==> config.mk <==
export PLATFORM = ihp-sg13g2
export DESIGN_NAME = seq_divider_16by8_flat
export DESIGN_NICKNAME = d
export VERILOG_FILES = /design/src/rtl/seq_divider_16by8_if.sv /design/src/rtl/seq_divider_16by8.sv /design/src/flat_wrapper.sv
export SDC_FILE = /design/constraint.sdc
export NUM_CORES = 1
export LEC_CHECK = 0
export ABC_AREA = 1
export BUFFER_PORTS_ARGS = -buffer_cell sg13g2_buf_2
export CAP_MARGIN = 20
export CORE_MARGIN = 20
export CORE_UTILIZATION = 60
export CTS_CLUSTER_SIZE = 5
export DETAILED_ROUTE_END_ITERATION = 12
export GPL_TIMING_DRIVEN = 1
export PLACE_DENSITY = 0.9
export SYNTH_ARGS = -nofsm -noshare
export SYNTH_HDL_FRONTEND = slang
export SYNTH_SLANG_ARGS = --single-unit
==> constraint.sdc <==
create_clock -name clk -period 2.6 [get_ports clk]
set_clock_uncertainty 0.15 [all_clocks]
set_input_delay 0.26 -clock clk [delete_from_list [all_inputs] [get_ports clk]]
set_output_delay 0.26 -clock clk [all_outputs]
set_load 0.01 [all_outputs]
==> src/rtl/seq_divider_16by8_if.sv <==
// ---------------------------------------------------------------------------
// seq_divider_16by8_if
// Handshake/operand bundle for the sequential 16/8 divider.
//   start       : request from the master, sampled by the divider when idle
//   dividend    : 16-bit numerator, captured on an accepted start
//   divisor     : 8-bit denominator, captured on an accepted start
//   busy        : division in progress
//   done        : one-cycle pulse, results valid
//   quotient    : 16-bit registered quotient
//   remainder   : 8-bit registered remainder
//   div_by_zero : set when the completed operation had divisor == 0
// ---------------------------------------------------------------------------
interface seq_divider_16by8_if;
  logic        start;
  logic [15:0] dividend;
  logic [7:0]  divisor;
  logic        busy;
  logic        done;
  logic [15:0] quotient;
  logic [7:0]  remainder;
  logic        div_by_zero;

  modport master (
    output start, dividend, divisor,
    input  busy, done, quotient, remainder, div_by_zero
  );

  modport slave (
    input  start, dividend, divisor,
    output busy, done, quotient, remainder, div_by_zero
  );
endinterface

==> src/rtl/seq_divider_16by8.sv <==
// ---------------------------------------------------------------------------
// seq_divider_16by8
// Restoring divider: 16-bit dividend / 8-bit divisor -> 16-bit quotient and
// 8-bit remainder, one quotient bit per clock, MSB first.
// Ports:
//   clk : rising-edge clock
//   rst : synchronous active-high reset
//   bus : seq_divider_16by8_if.slave (start/busy/done handshake, operands,
//         results and divide-by-zero flag)
// busy and done are registered from the FSM state, so they trail the state
// by one cycle: a normal divide shows done 17 cycles after the accepting
// edge, a divide-by-zero shows done 1 cycle after it.
// ---------------------------------------------------------------------------
module seq_divider_16by8 (
  input  logic                      clk,
  input  logic                      rst,
  seq_divider_16by8_if.slave        bus
);

  typedef enum logic [1:0] {
    IDLE = 2'd0,
    CALC = 2'd1,
    DONE = 2'd2
  } state_t;

  state_t      state_reg;
  logic [15:0] dividend_shift_reg;
  logic [7:0]  divisor_reg;
  logic [7:0]  partial_reg;
  logic [15:0] quot_work_reg;
  logic [3:0]  count_reg;
  logic        busy_reg;
  logic        done_reg;
  logic [15:0] quotient_reg;
  logic [7:0]  remainder_reg;
  logic        div_by_zero_reg;

  // One restoring step. The shifted value r9 needs 9 bits (up to
  // 2*divisor-1), but after the conditional subtract it is always below the
  // divisor, so only 8 bits of partial remainder need to be stored.
  logic [8:0]  r9;
  logic        qbit;
  logic [7:0]  partial_next;
  logic [15:0] quot_next;

  always_comb begin
    r9           = {partial_reg, dividend_shift_reg[15]};
    qbit         = (r9 >= {1'b0, divisor_reg});
    partial_next = qbit ? 8'(r9 - {1'b0, divisor_reg}) : r9[7:0];
    quot_next    = {quot_work_reg[14:0], qbit};
  end

  always_ff @(posedge clk) begin
    if (rst) begin
      state_reg          <= IDLE;
      dividend_shift_reg <= '0;
      divisor_reg        <= '0;
      partial_reg        <= '0;
      quot_work_reg      <= '0;
      count_reg          <= '0;
      busy_reg           <= 1'b0;
      done_reg           <= 1'b0;
      quotient_reg       <= '0;
      remainder_reg      <= '0;
      div_by_zero_reg    <= 1'b0;
    end else begin
      busy_reg <= (state_reg == CALC);
      done_reg <= (state_reg == DONE);

      case (state_reg)
        // DONE accepts a new start exactly like IDLE for back-to-back use.
        IDLE, DONE: begin
          if (bus.start) begin
            if (bus.divisor != 8'd0) begin
              dividend_shift_reg <= bus.dividend;
              divisor_reg        <= bus.divisor;
              partial_reg        <= '0;
              quot_work_reg      <= '0;
              count_reg          <= '0;
              state_reg          <= CALC;
            end else begin
              quotient_reg       <= 16'hFFFF;
              remainder_reg      <= bus.dividend[7:0];
              div_by_zero_reg    <= 1'b1;
              state_reg          <= DONE;
            end
          end else begin
            state_reg <= IDLE;
          end
        end

        CALC: begin
          partial_reg        <= partial_next;
          quot_work_reg      <= quot_next;
          dividend_shift_reg <= {dividend_shift_reg[14:0], 1'b0};
          count_reg          <= count_reg + 4'd1;
          if (count_reg == 4'd15) begin
            quotient_reg    <= quot_next;
            remainder_reg   <= partial_next;
            div_by_zero_reg <= 1'b0;
            state_reg       <= DONE;
          end
        end

        default: state_reg <= IDLE;
      endcase
    end
  end

  assign bus.busy        = busy_reg;
  assign bus.done        = done_reg;
  assign bus.quotient    = quotient_reg;
  assign bus.remainder   = remainder_reg;
  assign bus.div_by_zero = div_by_zero_reg;

endmodule

==> src/flat_wrapper.sv <==
// flat-port wrapper written by rule: the top's interface ports become plain ports
module seq_divider_16by8_flat 
  (clk, rst, bus_start, bus_dividend, bus_divisor, bus_busy, bus_done, bus_quotient, bus_remainder, bus_div_by_zero);
  seq_divider_16by8_if bus_i ();
  input  logic clk;
  input  logic rst;
  input wire logic [$bits(bus_i.start)-1:0] bus_start;
  input wire logic [$bits(bus_i.dividend)-1:0] bus_dividend;
  input wire logic [$bits(bus_i.divisor)-1:0] bus_divisor;
  output wire logic [$bits(bus_i.busy)-1:0] bus_busy;
  output wire logic [$bits(bus_i.done)-1:0] bus_done;
  output wire logic [$bits(bus_i.quotient)-1:0] bus_quotient;
  output wire logic [$bits(bus_i.remainder)-1:0] bus_remainder;
  output wire logic [$bits(bus_i.div_by_zero)-1:0] bus_div_by_zero;
  assign bus_i.start = bus_start;
  assign bus_i.dividend = bus_dividend;
  assign bus_i.divisor = bus_divisor;
  assign bus_busy = bus_i.busy;
  assign bus_done = bus_i.done;
  assign bus_quotient = bus_i.quotient;
  assign bus_remainder = bus_i.remainder;
  assign bus_div_by_zero = bus_i.div_by_zero;
  seq_divider_16by8 u_core (.clk(clk), .rst(rst), .bus(bus_i));
endmodule
==> impl_results.md, run 1 <==
- Nets: roughly 600
- DRT Pass-1 Iters: 4
- Proportion of layout cells with a drive suffix above 1: approximately 14%
- Most frequent cells in the layout: dfrbpq_1 (80), tiehi (80), a21oi_1 (64)
- CP max stage delay: 370 ps
- Worst min path class: in2reg
- P&R area growth vs syn: 24.48%
- # diodes: 0
- IO buf count: 53
- Total number of vias: around 3,400
- Final Cycle Share: between 80 and 90%
- WP buf/inv: 6
- Peak VDD IR: between 0.003 and 0.004 V
- PD cells: approximately 370 nW/um2
- Slowest CP cell: dlygate4sd3_1
- Worst-skew pair later-pin latency: roughly 330 ps
- Post-Synthesis Cell Area: around 7000 um2
- Inst Count DP: roughly 560
- Largest net degree at the start of global routing: 17
- Boundary pin count: 54
- Failing checks: fanout limit
- Layout fillers: 426
- DR iter-0 viols: about 270
- Die W: roughly 150 um
- Synth area leaders: dfrbpq_1 (57%), a21oi_1 (8.5%), o21ai_1 (6.7%)
- Crit path capture type: register
- Worst-path clk slew: roughly 30 ps
- Min-delay src: bus_divisor[5]
- CP max FO: 8
- DP Wirelength: 10.08 mm
- Area leader, netlist: dfrbpq_1
- CTS H-tree lvls: 4
- # Max-Cap Violations: 0
- Fin Hold WS: between 20 and 30 ps
- Wire per inst: ~23 um
- Global-route wire length before repair: approximately 22 mm
- Worst setup path start: bus_divisor[7]
- Yosys warning count: 1
- Rows: 27
- Num CTS Buffers: 17
- Slew @ Worst Pin: around 400 ps
- Min cycle time layout: 2137 ps
- Post-Route Setup TNS: 0 ps
- Hold Fails Final Rpt: 0
- # Taps: 0
- Grt ovf: 0
- Final instance area: around 8500 um2
- CP arrival: around 2200 ps
- Placed Area: between 7000 and 8000 um2
- GRT Total Usage: just under 9%
- DRC viols: 0
- RSZ-0062 raised after global routing: no
- Fin cells: roughly 600
- Starting Density: a little over three fifths
- Die Height: 147.0 um
- Clock net sink count: 80
- Initial antenna violation count: 0
- Leakage: a little over 200 nW
- Status: finished with violations
- Library cells used by synthesis: 25
- Highest Clock Rate: between 0.4 and 0.5 GHz
- Via density: 5.855
- Slew HR: between 80 and 90%
- Total power: 0.003146 W
- Area of the core: approximately 11,000 um2
- CP Launch Type: input pin
- CP top delay family: buffers and inverters
- Vias in the first global route: about 3,300
- Max clock buf depth: 2
- Seq/Total Area, Yosys: between 50% and 60%
- Multi-input gate area: 2529 um2
- Antenna-violating nets left: 0
- Critical Path RT: approximately 2600 ps
- Post-synthesis cell count: about 420
- Gpl congestion: ~0.5
- Seq cells post-synth: 80
- Worst r2r src: u_core.state_reg[0]$_SDFFE_PP0P_
- Top cell type's share of synthesized area: between 50% and 60%
- Final setup fails: 0
- Register area: 3919 um2
- Final Slew Violations: 0
- TritonCTS clock tree: built
- Die ar.: approximately 22,000 um2
- Worst-path cell chain: dlygate4sd3_1 -> buf_2 -> nor4_1 -> and2_1 -> nor2_1 -> nor3_1 -> inv_1 -> a21oi_1 -> inv_1 -> buf_1 -> buf_1 -> nand2_1 -> a21oi_1
- Critical path type: in2reg
- Final wirelength: around 14 mm
- Pins over their fanout limit: 1
- Root Buffer: buf_4
- Avg Inst Size Synth: around 16 um2
- Post-CTS setup buffer count: 0
[worst register-to-register path, stage by stage (launching register included)]
cell and delay, ps:
dfrbpq_1 200, inv_1 70, nor2_1 330, inv_4 140, a21oi_1 160, a21oi_1 140
inv_1 140, buf_1 170, buf_1 200, nand2_1 100, a21oi_1 140
[cells by family (layout without fill, tap and decap cells)]
| group | count (synthesis) | in the layout | synth area share [%] |
|---|---|---|---|
| AOI/OAI and AO/OA | 138 | 138 | 18.84 |
| other | 1 | 80 | 0.1057 |
| buffers and inverters | 56 | 149 | 5.948 |
| xor gates and xnor gates | 11 | 11 | 2.326 |
| DFF | 80 | 80 | 57.10 |
| and+or+nand+nor | 130 | 130 | 15.68 |
[power breakdown]
group          total (W)  switching [W]  internal [W]
Clock           0.000768       0.000305      0.000463
Combinational   0.000459       0.000286      0.000173
Sequential       0.00192      0.0000588       0.00186
[worst paths after layout]
check | cells past startpoint | endpoint | slack, ps
max | 13 | u_core.bus.div_by_zero$_SDFFE_PP0P_ | 460
min | 3 | u_core.divisor_reg[5]$_SDFFE_PP0P_ | 30
max reg2reg | 10 | u_core.bus.div_by_zero$_SDFFE_PP0P_ | 520
min reg2reg | 2 | u_core.bus.quotient[6]$_SDFFE_PP0P_ | 140
[Yosys cell counts]
| cell | number |
|---|---|
| nor2_1 | 25 |
| inv_1 | 29 |
| nand2_1 | 47 |
| nor4_1 | 2 |
| nand2_2 | 8 |
| dfrbpq_1 | 80 |
| dlygate4sd1_1 | 1 |
| buf_4 | 5 |
| nand3_1 | 11 |
| xor2_1 | 1 |
| nor2b_1 | 24 |
| a21oi_1 | 64 |
| and2_1 | 1 |
| and3_1 | 1 |
| o21ai_1 | 51 |
| nand2b_1 | 4 |
| xnor2_1 | 10 |
| nor3_1 | 4 |
| a22oi_1 | 23 |
| dlygate4sd2_1 | 1 |
| nor2_2 | 3 |
| tiehi | 1 |
| buf_1 | 17 |
| inv_4 | 1 |
| inv_2 | 2 |
[layer usage]
metal   wire length [um]  vias up  GRT usage [%]
Metal5                 0        -              0
Metal4               877        0         0.2364
Metal3              5232      161          12.12
Metal2              7545     1551          25.10
Metal1                 -     1731              -
[per-stage QoR]
step,worst slack (ps),util [%]
after floorplan,1073,-
after global placement,673.0,73.01
after detailed placement,584.3,73.01
after CTS,530.8,78.41
after global routing,304.8,78.56
final,463.3,78.56
[cell type report]
class                   instances  share of cell area, %
repair buffers                100                  11.00
tie cells                      80                  6.795
inverters                      32                  2.145
clock buffers                  17                  4.587
multi-input cells             279                  29.60
flip-flops and latches         80                  45.87
[what timing repair did]
item | in CTS | in global routing
resized for setup | 0 | 0
hold buffers | 12 | 1
endpoints found under the hold margin | 15 | 1
Note: power is estimated with default switching activity, not from simulation.
==> run 2, diff against run 1 <==
- CORE_UTILIZATION: 60 -> 57
- PLACE_DENSITY: 0.9 -> 0.86
- clock period: 2.6 -> 2.05 ns (I/O delays scaled with it)
==> run 2 against run 1 <==
The flow finishes with violations (hold timing, fanout limit). Critical path depth fell by 1. Sequential power rose by 27%. Cell count rose by 2.7%. Non-clock buffer count rose by 16. Clock-buffer cell count did not move. Via count fell by 1.0%. Clock power rose by 26%. Routed wire length fell by 0.37%. Utilization fell by 2.9 points.
==> impl_results.md, run 2 (synthesized netlist as in run 1, its figures left out) <==
- Leakage: 231.2 nW (+13%)
- Critical Path RT: 2110 ps (-530 ps)
- Die ar.: 22,420 um2 (+3.8%)
- Worst-path cell chain: dlygate4sd3_1 -> buf_2 -> nor4_1 -> and2_1 -> nor2_1 -> nor3_1 -> inv_1 -> a21oi_1 -> buf_1 -> buf_1 -> o21ai_1 -> a21oi_1
- Boundary pin count: 54 (unchanged)
- Highest Clock Rate: 0.5314 GHz
- Root Buffer: buf_4
- Worst-path clk slew: 30 ps (about the same)
- Die Height: 149.7 um (+1.9%)
- Sw Ratio: 20.51% (-0.14 points)
- Num CTS Buffers: 17 (unchanged)
- Grt ovf: 0 (unchanged)
- Via density: 5.641 (-3.7%)
- Starting Density: 59.26% (-3.9 points)
- Proportion of layout cells with a drive suffix above 1: 14.24% (-0.047 points)
- CP max stage delay: 360 ps (about the same)
- Fin util: 75.66% (-2.9 points)
- Die W: 149.7 um (+1.9%)
- CP arrival: 1940 ps (-240 ps)
- Placed Area: 7980 um2 (+0.50%)
- Final setup fails: 0 (unchanged)
- Min-Delay Path Depth: 4 (+1)
- Rows: 28 (+3.7%)
- Pins over their fanout limit: 1 (unchanged)
- DRC viols: 0 (unchanged)
- DRT Pass-1 Iters: 4 (unchanged)
- Nets: 633 (+2.6%)
- # diodes: 0 (unchanged)
- Critical path type: in2reg
- GRT Total Usage: 8.609% (-0.33 points)
- CP max FO: 8 (unchanged)
- DP Wirelength: 10.47 mm (+3.9%)
- CP Launch Type: input pin
- Wire per inst: 22.53 um (-3.0%)
- Largest net degree at the start of global routing: 17 (unchanged)
- Comb pwr share: 15.0% (+0.4 points)
- Slew HR: 91.33% (+7.2 points)
- Max clock buf depth: 2 (unchanged)
- P_sw: 0.0008210 W (+26%)
- Final Cycle Share: around nine tenths
- IO buf count: 53 (unchanged)
- Status: finished with violations
- Crit path capture type: register
- Initial antenna violation count: 0 (unchanged)
- Clock net sink count: 80 (unchanged)
- Post-CTS setup buffer count: 0 (unchanged)
- Most frequent cells in the layout: dfrbpq_1 (80), tiehi (80), a21oi_1 (64)
- Worst min path class: in2reg
- # Taps: 0 (unchanged)
- Area of the core: 11,580 um2 (+6.5%)
- Power Internal: 0.003182 W (+27%)
- Final instance area: 8764 um2 (+2.6%)
- P&R area growth vs syn: 27.68%
- Post-CTS Resized: 0 (unchanged)
- Post-Route Setup TNS: 0 ps (unchanged)
- DR iter-0 viols: 193 (-30%)
- Slew @ Worst Pin: 217.5 ps (-180.1 ps)
- Gpl congestion: 0.4780 (-2.0%)
- Seq pwr share: 60.8% (-0.2 points)
- CTS H-tree lvls: 4 (unchanged)
- Vias in the first global route: 3,321 (-0.33%)
- Final Slew Violations: 0 (unchanged)
- Worst-skew pair later-pin latency: 330 ps (about the same)
- RSZ-0062 raised after global routing: no
- Final wirelength: 13.61 mm (-0.37%)
- Failing checks: hold timing, fanout limit
- # Max-Cap Violations: 0 (unchanged)
- Global-route wire length before repair: 21.37 mm (-2.0%)
- Slowest CP cell: dlygate4sd3_1
- Total number of vias: 3,407 (-1.0%)
- TritonCTS clock tree: built
- Antenna-violating nets left: 0 (unchanged)
- Peak VDD IR: 0.006419 V (+83%)
- Clock network power share: 24.2% (-0.2 points)
- Hold Fails Final Rpt: 1 (+1)
- R2R depth: 16 (+6)
- Fin Hold WS: -0.5993 ps (-26.04 ps)
- Worst R2R Setup Slack: 260 ps (-260 ps)
- Min cycle time layout: around 1900 ps
- PD cells: 456.8 nW/um2 (+24%)
[run 2: stage by stage]
| stage | setup slack (ps) | instances | total power (W) | hold slack (ps) |
|---|---|---|---|---|
| final | 168.3 | 604 | 0.004003 | -0.5993 |
| after global routing | 67.49 | 604 | 0.004154 | 2.170 |
| after CTS | 194.8 | 604 | 0.004005 | 1.249 |
| after detailed placement | 232.5 | 563 | 0.003014 | 130.9 |
| after global placement | 301.1 | 563 | 0.002985 | 133.0 |
| after floorplan | 523.1 | 495 | 0.002800 | 118.7 |
[run 2: repair_timing]
item,CTS,global route
hold buffers,24,0
setup endpoints to repair,0,0
endpoints found under the hold margin,26,0
[run 2: worst max-delay path, delay by kind of cell]
kind	cells	cell delay [ps]
compound gates	3	260
simple gates	4	540
buf+inv	5	930
[run 2: power by group through the flow]
stage	logic (W)	registers, W	clock network, W
final	0.000600	0.00243	0.000970
after global routing	0.000665	0.00245	0.00104
after CTS	0.000593	0.00243	0.000980
after detailed placement	0.000561	0.00245	0
after global placement	0.000541	0.00244	0
after floorplan	0.000352	0.00245	0
[run 2: area by class of cell]
type | instances | area, um2
tie | 80 | 580.6
inverter | 32 | 183.3
clock buffer | 17 | 391.9
fill | 510 | 2820
sequential | 80 | 3919
timing repair buffer | 116 | 1159
multi-input combinational | 279 | 2529
[run 2: worst paths after layout]
path / startpoint / to
worst max-delay path: bus_divisor[7] / u_core.bus.quotient[0]$_SDFFE_PP0P_
worst min-delay path: bus_dividend[0] / u_core.dividend_shift_reg[0]$_SDFFE_PP0P_
worst max register to register: u_core.dividend_shift_reg[15]$_SDFFE_PP0P_ / u_core.partial_reg[6]$_SDFFE_PP0P_
worst min register to register: u_core.bus.quotient[10]$_SDFFE_PP0P_ / u_core.bus.quotient[10]$_SDFFE_PP0P_
[run 2: metal layers]
metal   GRT usage, %  wire length [um]
Metal2         24.10              7634
Metal3         11.60              5174
Metal4        0.3347               797
Metal5             0                 0
